File: src/rtl/jpc_fetch.sv
// jpc_fetch: instruction fetch unit sitting on the consumer side of jpc_pc.
// It reads the current PC, fetches one word over a req/ack memory handshake,
// strobes the next PC back into jpc_pc, and holds the fetched instruction in a
// one-entry valid/ready buffer for decode. Branch redirects flush the buffer;
// a fetch already in flight when a branch arrives is drained and discarded.
module jpc_fetch #(
  parameter int JPC_ADDRESS_WIDTH = 32,
  parameter int JPC_DATA_WIDTH    = 32
) (
  input  logic                         clk,
  input  logic                         rst,
  input  logic [JPC_ADDRESS_WIDTH-1:0] pc_I,
  output logic [JPC_ADDRESS_WIDTH-1:0] next_pc_O,
  output logic                         pc_enable_O,
  output logic                         imem_req_O,
  output logic [JPC_ADDRESS_WIDTH-1:0] imem_addr_O,
  input  logic                         imem_ack_I,
  input  logic [JPC_DATA_WIDTH-1:0]    imem_rdata_I,
  input  logic                         branch_valid_I,
  input  logic [JPC_ADDRESS_WIDTH-1:0] branch_target_I,
  output logic                         inst_valid_O,
  output logic [JPC_DATA_WIDTH-1:0]    inst_O,
  output logic [JPC_ADDRESS_WIDTH-1:0] inst_pc_O,
  input  logic                         inst_ready_I
);

  localparam int AW = JPC_ADDRESS_WIDTH;
  localparam int DW = JPC_DATA_WIDTH;

  typedef enum logic [1:0] {
    S_IDLE  = 2'd0,
    S_REQ   = 2'd1,
    S_ADV   = 2'd2,
    S_DRAIN = 2'd3
  } state_t;

  state_t          state_q, state_d;
  logic            req_q, req_d;
  logic            pc_en_q, pc_en_d;
  logic [AW-1:0]   addr_q, addr_d;
  logic [AW-1:0]   next_pc_q, next_pc_d;
  logic            inst_vld_q, inst_vld_d;
  logic [DW-1:0]   inst_q, inst_d;
  logic [AW-1:0]   inst_pc_q, inst_pc_d;
  logic [AW-1:0]   tgt_q, tgt_d;

  logic            buf_free;
  logic [AW-1:0]   branch_tgt;
  logic [AW-1:0]   pc_aligned;
  logic [AW-1:0]   addr_plus4;

  // Byte-offset bits of the incoming addresses are deliberately dropped.
  logic unused_low_bits;
  assign unused_low_bits = ^{pc_I[1:0], branch_target_I[1:0]};

  assign branch_tgt = {branch_target_I[AW-1:2], 2'b00};
  assign pc_aligned = {pc_I[AW-1:2], 2'b00};
  // Wraps modulo 2^AW, so the top word rolls over to address 0.
  assign addr_plus4 = addr_q + {{(AW-3){1'b0}}, 3'b100};
  // The buffer can accept a new fetch if empty or being dequeued this cycle.
  assign buf_free   = !inst_vld_q || inst_ready_I;

  // Next-state logic for the fetch FSM, instruction buffer and redirect target.
  always_comb begin
    state_d    = state_q;
    addr_d     = addr_q;
    next_pc_d  = next_pc_q;
    inst_vld_d = inst_vld_q;
    inst_d     = inst_q;
    inst_pc_d  = inst_pc_q;
    tgt_d      = tgt_q;

    if (inst_vld_q && inst_ready_I) begin
      inst_vld_d = 1'b0;
    end

    case (state_q)
      S_IDLE: begin
        if (branch_valid_I) begin
          next_pc_d = branch_tgt;
          state_d   = S_ADV;
        end else if (buf_free) begin
          addr_d  = pc_aligned;
          state_d = S_REQ;
        end
      end
      S_REQ: begin
        if (imem_ack_I) begin
          if (branch_valid_I) begin
            next_pc_d = branch_tgt;
          end else begin
            inst_d     = imem_rdata_I;
            inst_pc_d  = addr_q;
            inst_vld_d = 1'b1;
            next_pc_d  = addr_plus4;
          end
          state_d = S_ADV;
        end else if (branch_valid_I) begin
          state_d = S_DRAIN;
        end
      end
      S_ADV: begin
        // A branch here re-strobes jpc_pc with the target; the later load wins.
        if (branch_valid_I) begin
          next_pc_d = branch_tgt;
          state_d   = S_ADV;
        end else begin
          state_d = S_IDLE;
        end
      end
      S_DRAIN: begin
        // Stale data is thrown away; the most recent branch target is used.
        if (imem_ack_I) begin
          next_pc_d = branch_valid_I ? branch_tgt : tgt_q;
          state_d   = S_ADV;
        end
      end
      default: state_d = S_IDLE;
    endcase

    if (branch_valid_I) begin
      tgt_d      = branch_tgt;
      inst_vld_d = 1'b0;
    end

    req_d   = (state_d == S_REQ) || (state_d == S_DRAIN);
    pc_en_d = (state_d == S_ADV);
  end

  // All state and registered Moore outputs; async active-low reset clears everything.
  always_ff @(posedge clk or negedge rst) begin
    if (!rst) begin
      state_q    <= S_IDLE;
      req_q      <= 1'b0;
      pc_en_q    <= 1'b0;
      addr_q     <= '0;
      next_pc_q  <= '0;
      inst_vld_q <= 1'b0;
      inst_q     <= '0;
      inst_pc_q  <= '0;
      tgt_q      <= '0;
    end else begin
      state_q    <= state_d;
      req_q      <= req_d;
      pc_en_q    <= pc_en_d;
      addr_q     <= addr_d;
      next_pc_q  <= next_pc_d;
      inst_vld_q <= inst_vld_d;
      inst_q     <= inst_d;
      inst_pc_q  <= inst_pc_d;
      tgt_q      <= tgt_d;
    end
  end

  assign imem_req_O   = req_q;
  assign imem_addr_O  = addr_q;
  assign pc_enable_O  = pc_en_q;
  assign next_pc_O    = next_pc_q;
  assign inst_valid_O = inst_vld_q;
  assign inst_O       = inst_q;
  assign inst_pc_O    = inst_pc_q;

endmodule

File: config.mk
export PLATFORM = asap7
export DESIGN_NAME = jpc_fetch
export DESIGN_NICKNAME = d
export VERILOG_FILES = /design/src/rtl/jpc_fetch.sv
export SDC_FILE = /design/constraint.sdc
export NUM_CORES = 1
export LEC_CHECK = 0
export ABC_AREA = 1
export BUFFER_PORTS_ARGS = -buffer_cell BUFx3_ASAP7_75t_R
export CORE_UTILIZATION = 55
export CORNER = WC
export DETAILED_ROUTE_END_ITERATION = 8
export PLACE_DENSITY = 0.89
export RECOVER_POWER = 50
export REMOVE_ABC_BUFFERS = 1
export SLEW_MARGIN = 0
export SYNTH_ARGS = -nofsm -noshare
export SYNTH_HDL_FRONTEND = slang
export SYNTH_SLANG_ARGS = --single-unit
File: constraint.sdc
# times in ps, capacitances in fF
create_clock -name clk -period 478 [get_ports clk]
set_input_delay 47.8 -clock clk [delete_from_list [all_inputs] [get_ports clk]]
set_output_delay 47.8 -clock clk [all_outputs]
set_load 0.5 [all_outputs]
## Word-level counts from Yosys, hierarchy flattened

Cells that the tools add are included.

- Flip-flop bits (word level): 161
- Logic and storage cells: 46

- $add $sub $neg: 1
- Equality and inequality tests: 9
- Muxes and demuxes: 17
- Bitwise operators: 1
- Reductions and logical operators: 9

Operators with widths:

| kind | count |
|---|---|
| $mux 32 | 5 |
| $pmux 32 s3 | 1 |
| $add 32x3->32 const B | 1 |
| $mux 2 | 6 |
| $reduce_and 3->1 | 3 |
| $eq 2x2->1 const B | 4 |
| $pmux 2 s4 | 1 |
| $eq 2x1->1 const B | 2 |
| $mux 1 | 4 |
| $ne 2x2->1 const B | 2 |
| $logic_not 2->1 | 1 |
| $logic_or 1x1->1 | 2 |
| $ne 2x1->1 const B | 1 |
| $reduce_or 2->1 | 1 |
| $logic_and 1x1->1 | 1 |
| $logic_not 1->1 | 1 |
| $not 1->1 | 1 |

## Depth between registers and ports, before layout

Gate-level depths: netlist of the first run.

- Depth in word-level cells: 7
- Depth in mapped cells: 10

## Worst setup path after synthesis of the first run

No wires, ideal clock.

- Kind: reg2reg
- From: register addr_q[2] (netlist: imem_addr_O[2])
- To: register next_pc_q[23] (netlist: next_pc_O[23])
- Setup time: 36.9 ps
- Arrival time: 383.3 ps
- Setup slack: 57.8 ps
- Cell stages (with the launch flop): 10
- Buffers on the path: 0
- Cell sequence: DFFASRHQNx1 > NOR2x2 > NAND2x2 > NOR2x2 > NAND2x2 > NOR2x2 > AND2x2 > OAI21x1 > NAND2x1 > AOI21x1

- Word-level cells in the longest chain between the ends: 4

Ends and longest elaborated chain:

| what | RTL line | RTL |
|---|---|---|
| start: declaration | 40 | `logic [AW-1:0] addr_q, addr_d;` |
| start signal: assignment | 146 | `addr_q <= addr_d;` |
| $add 32x3->32 | 59 | `assign addr_plus4 = addr_q + {{(AW-3){1'b0}}, 3'b100};` |
| $mux 32 | 89 | `if (branch_valid_I) begin` |
| $mux 32 | 88 | `if (imem_ack_I) begin` |
| $pmux 32 s3 | 77 | `case (state_q)` |
| end signal: assignment | 147 | `next_pc_q <= next_pc_d;` |
| end: declaration | 41 | `logic [AW-1:0] next_pc_q, next_pc_d;` |

No other way between the ends. The select of a mux whose other input is x is not followed.
A chain may end at the register's enable or synchronous reset.

## Final worst setup path of the first run

- From: register addr_q[9] (netlist: imem_addr_O[9])
- To: register next_pc_q[23] (netlist: next_pc_O[23])

The elaborated chain is that of the path after synthesis.

==> results of run 1 <==
## synth_stat cells, drive strengths merged
cell type	number
NOR2	177
INV	172
DFFASRHQN	160
AO21	125
BUF	66
NAND2	64
OAI21	47
AND2	31
AOI21	31
AOI221	22
AND3	9
OA21	8
AO221	7
OR3	7
OA22	5
XOR2	3
AO22	1
NAND3	1
TIEHI	1
TIELO	1
## registers in the layout, summed over array words and instances (netlist names)
signal,cells
imem_addr_O,30
inst_pc_O,30
tgt_q,32
state_q,2
next_pc_O,32
inst_valid_O,1
pc_enable_O,1
inst_O,32
## power groups by stage
stage / Clock, mW / Sequential (mW) / Combinational (mW)
after floorplan: 0 / 0.537 / 0.314
after global placement: 0 / 0.541 / 0.527
after detailed placement: 0 / 0.543 / 0.535
after CTS: 0.270 / 0.538 / 0.569
after global routing: 0.279 / 0.548 / 0.602
final: 0.269 / 0.541 / 0.572
## area by class of cell
| type | instances | share of cell area [%] |
|---|---|---|
| clock inverter | 10 | 0.644 |
| inverter | 172 | 4.28 |
| sequential | 160 | 34.3 |
| tap | 110 | 1.82 |
| clock buffer | 22 | 2.30 |
| tie | 164 | 4.06 |
| multi-input combinational | 538 | 30.2 |
| timing repair buffer | 495 | 22.3 |
## path summary, 6_finish.rpt
path	cells past startpoint	slack, ps	to	startpoint
worst max-delay path	9	21	next_pc_O[23]$_DFFE_PN0P_	imem_addr_O[9]$_DFFE_PN0P_
worst min-delay path	4	5	imem_addr_O[30]$_DFFE_PN0P_	pc_I[30]
worst max register to register	9	21	next_pc_O[23]$_DFFE_PN0P_	imem_addr_O[9]$_DFFE_PN0P_
worst min register to register	1	78	tgt_q[1]$_DFF_PN0_	tgt_q[1]$_DFF_PN0_
max in group asynchronous	4	207	next_pc_O[2]$_DFFE_PN0P_	rst
min in group asynchronous	4	62	tgt_q[29]$_DFF_PN0_	rst
## layer usage
layer  vias up  global-route usage [%]  part of all wire (%)
M7           -                       0                     0
M1        3968                       -                     -
M3         888                    26.5                    52
M5           0                    3.38                   3.7
M6           0                       0                     0
M2        5650                    28.4                    32
M4         131                    3.52                    13
## per-stage QoR
stage / setup slack, ps / instance area [um2] / power, mW / hold WS [ps]
floorplan: -661 / 129 / 0.851 / 19.6
global placement: 35.3 / 155 / 1.07 / 76.8
detailed placement: 31.0 / 155 / 1.08 / 77.6
CTS: 24.8 / 175 / 1.38 / 0.0692
global route: 4.55 / 177 / 1.43 / 0.0568
finish: 21.5 / 177 / 1.38 / 5.08
## cells by family (layout without fill, tap and decap cells)
group           after synthesis  after routing  synth area share [%]
buf+inv                     238            699                  10.1
other cells                   2            164                0.0689
compound gates              246            246                  21.4
simple gates                289            289                  20.2
flops                       160            160                  47.8
xor+xnor                      3              3                 0.379
## worst max-delay path, stage by stage, from the launching register on
cell and delay [ps]:
DFFASRHQNx1 123, NOR2x1 54, NAND2x1 34, NOR2x1 27
NAND2x2 48, NOR2x2 39, AND2x2 40, OAI21x1 20
NAND2x1 17, AOI21x1 18
## placed cells by master, fill, tap and decap left out, drive strengths merged
cell	count
CKINVDC	1
AOI21	31
AOI221	22
BUF	517
NOR2	177
OR3	7
TIEHI	160
OA21	8
AO22	1
AND2	31
XOR2	3
AO221	7
NAND2	64
INV	181
OAI21	47
OA22	5
DFFASRHQN	160
TIELO	4
NAND3	1
AO21	125
AND3	9
==> flow_metrics.tcl, run 1 <==
set metrics [dict create \
    max-cap-violations 0 \
    final_layout_size_suffix_gt1_share_pct 37.4 \
    row_count 55 \
    outcome "finished, violations left" \
    die_x_um 17.2 \
    p_per_area_nw_per_um2 7830 \
    cp_max_fo 8 \
    violations "slew limit" \
    synth.top_cell.area_share_pct 47.8 \
    synth_area_leaders "DFFASRHQNx1 48%, NOR2x1 12%, AO21x1 8.6%, INVx1 5.8%, OAI21x1 4.3%" \
    intPower_mw 0.910 \
    grt.total_usage_pct 12.6 \
    grt_pass1_vias 9804 \
    die_h_um 17.2 \
    layout.nets 1649 \
    grt_setup_unrepaired "no" \
    vias 10637 \
    power.share.combinational_pct 41.4 \
    clk_pin_slew_ps 24 \
    drt-total-wl_um 3190 \
    boundaryPins 232 \
    drtPass1Iterations 4 \
    stdcell_count 1671 \
    clk_latency_ps 127 \
    setup_violations 0 \
    period_share_pct 95.5 \
    place_congestion 0.552 \
    ys_warn_count 1 \
    cp-end-kind "register" \
    m3_length_um 1650 \
    leakage_nw 1680 \
    seqCellArea_um2 60.7 \
    max_freq_mhz 2190 \
    switching_share_pct 34.1 \
    ctsLongestPathBuffers 2 \
    multi_input_area_um2 53.4 \
    post-route-drc-count 0 \
    hold_viol 0 \
    numCtsBuffers 17 \
    cts_root_buffer "BUFx4" \
    min_period_ps 457 \
    die-area_um2 296 \
    initial_core_util_pct 56.6 \
    syn_avg_cell_area_um2 0.135 \
    tightestPinTransition_ps 570 \
    detail_route.vias_per_cell 6.37 \
    cp.arrival_ps 546 \
    dp_hpwl_um 2090 \
    p_seq_share_pct 39.1 \
    io_buffer_count 223 \
    syn-cell-area_um2 127 \
    clkPwrFrac_pct 19.5 \
    hp-class "in -> reg" \
    first_iter_violations 201 \
    yosysSeqAreaShare_pct 47.8 \
    yosys.area.top_type "DFFASRHQNx1" \
    p_sw_mw 0.471 \
    cts.htree.levels 4 \
    drtAntennaViolNets 0 \
    cts_setup_buffers 0 \
    overflow 0 \
    tns_ps 0 \
    slew_headroom_pct -78.2 \
    cts_hold_buf 198 \
    num-fill-cells 1004 \
    avgRoutedWirePerCell_um 1.91 \
    finClkSkew_ps 9.43 \
    drv_slew 85 \
    wirelength_m2_um 1010 \
    synth.ff_latch_count 160 \
    cts_sinks 160 \
    core_um2 225 \
    dpl.cell_count 1402 \
    crit_path_start_kind "register" \
    grt_max_degree 85 \
    diodes 0 \
    postLayoutCoreUtil_pct 78.7 \
    grt_pass1_wl_um 4880 \
    ir_worst_vdd_mv 2.93 \
    dr_wl_m4_um 406 \
    synth_cells 938 \
    worstSetupPathType "reg -> reg" \
    ys_types 25 \
    cp.required_ps 568 \
    syn_to_final_growth_pct 39.1 \
    cts_tree "built" \
]
Power figures use the tool's default switching activity.
==> run 2: changes to the inputs <==
- GPL_TIMING_DRIVEN: unset -> 0
- SETUP_SLACK_MARGIN: unset -> 50.0
==> flow_metrics.tcl, run 2 (synthesized netlist as in run 1, its figures left out) <==
set metrics [dict create \
    outcome "finished, violations left" \
    violations "slew limit" \
    cts.htree.levels 4 \
    drtAntennaViolNets 0 \
    cts_root_buffer "BUFx4" \
    detail_route.vias_per_cell 6.62 \
    die_x_um 17.2 \
    cts_tree "built" \
    finClkSkew_ps 9.04 \
    grt_max_degree 65 \
    power_mw 1.49 \
    final_layout_size_suffix_gt1_share_pct 43.4 \
    m3_usage_pct 30.2 \
    overflow 0 \
    drv_slew 127 \
    p_per_area_nw_per_um2 7680 \
    critical-path-top-delay-family "buffers and inverters" \
    tns_ps 0 \
    first_iter_violations 260 \
    row_count 55 \
    die_h_um 17.2 \
    vias 11603 \
    crit_path_start_kind "register" \
    clk_latency_ps 126 \
    hp-class "in -> reg" \
    worstSetupPathType "reg -> reg" \
    max_freq_mhz 2110 \
    crit_chain "BUFx3, NOR2x2, AND3x4, BUFx12f, BUFx12f, BUFx12f, BUFx12f, BUFx12f, BUFx12f, BUFx12f, NOR2x2, AO21x1" \
    place_congestion 0.558 \
    clk_pin_slew_ps 27 \
    drtPass1Iterations 4 \
    slowest_stage "DFFASRHQNx1" \
    diodes 0 \
    cp_max_fo 6 \
    grt_pass1_vias 10600 \
    cp.required_ps 571 \
    numCtsBuffers 17 \
    final_common_cell "BUFx2" \
    min_period_ps 474 \
    die-area_um2 296 \
    m2_usage_pct 30.7 \
    setup_violations 0 \
    hold_viol 0 \
    layout.nets 1733 \
    core_um2 225 \
    slew_headroom_pct -38.7 \
    post-route-drc-count 0 \
    initial_core_util_pct 56.6 \
    dp_hpwl_um 2130 \
    tightestPinTransition_ps 444 \
    grt_setup_unrepaired "yes" \
    boundaryPins 232 \
    most-common-layout-cells "298 x BUFx2, 215 x BUFx3, 168 x INVx1" \
    grt_busiest_layer "M2" \
    ctsLongestPathBuffers 2 \
    leakage_nw 2230 \
    avgRoutedWirePerCell_um 2.17 \
    period_share_pct 99.2 \
    drt-total-wl_um 3800 \
    max-cap-violations 0 \
    ir_worst_vdd_mv 3.24 \
    slowest_delay_ps 101 \
    fin_area_um2 195 \
    syn_to_final_growth_pct 53.2 \
    dpl-instance-area_um2 158 \
    io_buffer_count 223 \
    cp.arrival_ps 567 \
    m4_usage_pct 3.73 \
    cp-end-kind "register" \
    crit_path_frequent_cell "BUFx12f" \
    cts_sinks 160 \
    grt_pass1_wl_um 5450 \
    path_buf_inv 8 \
    grt.total_usage_pct 14.3 \
]
## run 2: worst paths after layout
check | startpoint | end | slack, ps | cells past startpoint
min | imem_rdata_I[16] | inst_O[16]$_DFFE_PN0P_ | 4 | 4
min in group asynchronous | rst | inst_pc_O[22]$_DFFE_PN0P_ | 74 | 5
min reg2reg | tgt_q[1]$_DFF_PN0_ | tgt_q[1]$_DFF_PN0_ | 78 | 1
max reg2reg | state_q[0]$_DFF_PN0_ | inst_pc_O[22]$_DFFE_PN0P_ | 4 | 12
max | state_q[0]$_DFF_PN0_ | inst_pc_O[22]$_DFFE_PN0P_ | 4 | 12
max in group asynchronous | rst | next_pc_O[8]$_DFFE_PN0P_ | 241 | 5
## run 2: worst register-to-register path, stage delays in order, from the launching register on
cell and delay, ps:
DFFASRHQNx1 101, BUFx3 40, NOR2x2 18, AND3x4 45, BUFx12f 29, BUFx12f 24
BUFx12f 25, BUFx12f 25, BUFx12f 27, BUFx12f 29, BUFx12f 31, NOR2x2 20
AO21x1 28
## run 2: timing repair
item / in CTS / in global routing
gates cloned: 5 / 3
pin swaps: 5 / 14
gates resized for setup: 70 / 78
hold buffers: 203 / 22
setup endpoints to repair: 121 / 94
setup buffers: 63 / 24
hold endpoints to repair: 201 / 22
## run 2: layout make-up
class                      count  area [um2]
fill                         802        30.0
multi-input combinational    538        56.2
sequential                   160        60.7
tie                          164        7.17
tap                          110        3.21
clock buffer                  19        3.72
clock inverter                12        1.65
timing repair inverter         3       0.554
inverter                     172        8.24
timing repair buffer         576        53.1
## run 2: power breakdown
| part | leakage [nW] | internal (mW) | switching (mW) | total [mW] |
|---|---|---|---|---|
| combinational | 1750 | 0.380 | 0.292 | 0.674 |
| sequential | 387 | 0.446 | 0.103 | 0.549 |
| clock | 97.3 | 0.139 | 0.132 | 0.271 |
## run 2: per-layer routing
metal	wire length, um	up-vias
M3	2010	1096
M7	1	-
M1	-	4135
M5	180	2
M4	472	181
M2	1130	6187
M6	0	2
## run 2: metrics by stage
stage | utilization, % | instances | setup slack (ps) | hold slack (ps)
2_1_floorplan | - | 1034 | -661 | 19.6
3_3_place_gp | 67.5 | 1367 | -904 | 77.6
4_1_cts | 83.5 | 1705 | 24.0 | 0.0123
3_5_place_dp | 70.2 | 1403 | -351 | 62.5
6_report | 86.6 | 1754 | 3.82 | 3.69
5_1_grt | 86.6 | 1754 | -0.907 | -1.45
==> run 3: changes to the inputs <==
- BUFFER_PORTS_ARGS: -buffer_cell BUFx3_ASAP7_75t_R -> -buffer_cell BUFx2_ASAP7_75t_R
- CORE_ASPECT_RATIO: unset -> 0.9
==> flow_metrics.tcl, run 3 (synthesized netlist as in run 1, its figures left out) <==
set metrics [dict create \
    row_count 53 \
    leakage_nw 2040 \
    cts_sinks 160 \
    overflow 0 \
    outcome "finished, violations left" \
    grt_max_degree 69 \
    hold_viol 0 \
    syn_to_final_growth_pct 47.2 \
    r2r-start "state_q[0]$_DFF_PN0_" \
    worst_slack_ps 8.22 \
    postLayoutCoreUtil_pct 81.7 \
    drtAntennaViolNets 0 \
    max-cap-violations 0 \
    violations "slew limit" \
    cp-end-kind "register" \
    hp-start "pc_I[14]" \
    grt_setup_unrepaired "yes" \
    final_common_cell "BUFx2" \
    setup_violations 0 \
    numCtsBuffers 17 \
    num-fill-cells 903 \
    first_iter_violations 265 \
    grt_pass1_wl_um 5280 \
    grt_pass1_vias 10476 \
    layout.nets 1699 \
    worstSetupPathType "reg -> reg" \
    crit_path_start_kind "register" \
    p_per_area_nw_per_um2 7660 \
    most-common-layout-cells "476 x BUFx2, 168 x INVx1, 160 x DFFASRHQNx1, 160 x TIEHIx1, 152 x NOR2x1" \
    slowest_delay_ps 96 \
    hp-class "in -> reg" \
    die_h_um 16.4 \
    dp_hpwl_um 2150 \
    place_congestion 0.562 \
    initial_core_util_pct 55.5 \
    ctsLongestPathBuffers 2 \
    grt.total_usage_pct 14.0 \
    detail_route.vias_per_cell 6.52 \
    cp.required_ps 571 \
    vias 11189 \
    ir_worst_vdd_mv 3.92 \
    cp.arrival_ps 563 \
    finClkSkew_ps 9.66 \
    io_buffer_count 223 \
    clk_latency_ps 126 \
    crit_path_frequent_cell "BUFx12f" \
    hold_end "imem_addr_O[14]$_DFFE_PN0P_" \
    boundaryPins 232 \
    diodes 0 \
    holdPathStages 4 \
    die-area_um2 296 \
    drtPass1Iterations 4 \
    min_period_ps 470 \
    reg2reg_to "inst_pc_O[25]$_DFFE_PN0P_" \
    place_ws_ps -263 \
    crit_chain "BUFx6f, NOR2x2, AND3x4, BUFx12f, BUFx12f, BUFx12f, BUFx12f, BUFx12f, BUFx12f, BUFx12f, NOR2x2, AO21x1" \
    max_freq_mhz 2130 \
    r2r_slack_ps 8 \
    clk_pin_slew_ps 27 \
    cp_max_fo 6 \
    cts_tree "built" \
    drt-total-wl_um 3570 \
    post-route-drc-count 0 \
    tightestPinTransition_ps 464 \
    slew_headroom_pct -45.1 \
    core_um2 229 \
    cts.htree.levels 4 \
    period_share_pct 98.3 \
    final_layout_size_suffix_gt1_share_pct 41.1 \
    slowest_stage "DFFASRHQNx1" \
    avgRoutedWirePerCell_um 2.08 \
    drv_slew 124 \
    die_x_um 18.0 \
    rr_worst_depth 12 \
    cts_root_buffer "BUFx4" \
]
==> run 3: cell types whose count changed in the layout (fill, tap and decap cells not counted), sizes merged <==
| cell | before | now |
|---|---|---|
| BUF | 595 | 566 |
| CKINVDC | 4 | 2 |
| INV | 183 | 181 |
==> run 3: through the flow <==
step | cells | TNS, ps | power, mW | hold slack, ps | instance area, um2
2_1_floorplan | 1034 | -61577 | 0.851 | 19.6 | 129
3_3_place_gp | 1363 | -104353 | 1.03 | 76.5 | 148
3_5_place_dp | 1401 | -12395 | 1.04 | 64.3 | 155
4_1_cts | 1677 | 0 | 1.39 | 0.516 | 183
5_1_grt | 1717 | 0 | 1.47 | -0.335 | 187
6_report | 1717 | 0 | 1.43 | 3.31 | 187
==> run 3: what timing repair did <==
item	4_1_cts	5_1_grt
pin swaps	7	8
hold endpoints to repair	175	13
setup buffers	50	24
gates cloned	6	3
endpoints found under the setup margin	114	88
hold buffers	188	13
==> run 3: critical path, delay by kind of cell, from the launching register on <==
| kind | cells | cell delay (ps) |
|---|---|---|
| AOI/OAI and AO/OA | 1 | 28 |
| and+or+nand+nor | 3 | 87 |
| buffers and inverters | 8 | 221 |
| DFF | 1 | 96 |
==> run 3: area by class of cell <==
type,count,area [um2],share of cell area (%)
clock buffer,24,4.53,2.43
clock inverter,8,1.18,0.632
inverter,172,7.76,4.15
multi-input combinational,538,55.1,29.4
sequential,160,60.7,32.4
tap,106,3.09,1.65
tie,164,7.17,3.84
timing repair buffer,542,46.9,25.1
timing repair inverter,3,0.598,0.320
==> run 3: worst max path at each step <==
stage / startpoint / endpoint / slack (ps) / cells past startpoint
floorplan: state_q[0]$_DFF_PN0_ / inst_O[0]$_DFFE_PN0P_ / -661 / 4
global placement: branch_valid_I / inst_pc_O[21]$_DFFE_PN0P_ / -972 / 5
detailed placement: branch_valid_I / inst_pc_O[19]$_DFFE_PN0P_ / -263 / 12
CTS: state_q[0]$_DFF_PN0_ / inst_pc_O[19]$_DFFE_PN0P_ / 11 / 12
global route: state_q[0]$_DFF_PN0_ / inst_pc_O[19]$_DFFE_PN0P_ / 2 / 12
finish: state_q[0]$_DFF_PN0_ / inst_pc_O[25]$_DFFE_PN0P_ / 8 / 12
==> run 3: metal layers <==
metal | global-route usage (%) | share of wire, % | vias to the layer above | wire, um
M1 | - | - | 4068 | -
M2 | 30.7 | 31 | 5961 | 1100
M3 | 30.6 | 52 | 1011 | 1860
M4 | 3.69 | 14 | 149 | 488
M5 | 3.17 | 3.6 | 0 | 130
M6 | 0 | 0 | 0 | 0
M7 | 0 | 0 | - | 0
==> run 3: power by group <==
group	internal (mW)	switching (mW)	total (mW)	leakage, nW
sequential	0.446	0.0936	0.540	387
combinational	0.325	0.281	0.607	1550
clock	0.160	0.126	0.286	105
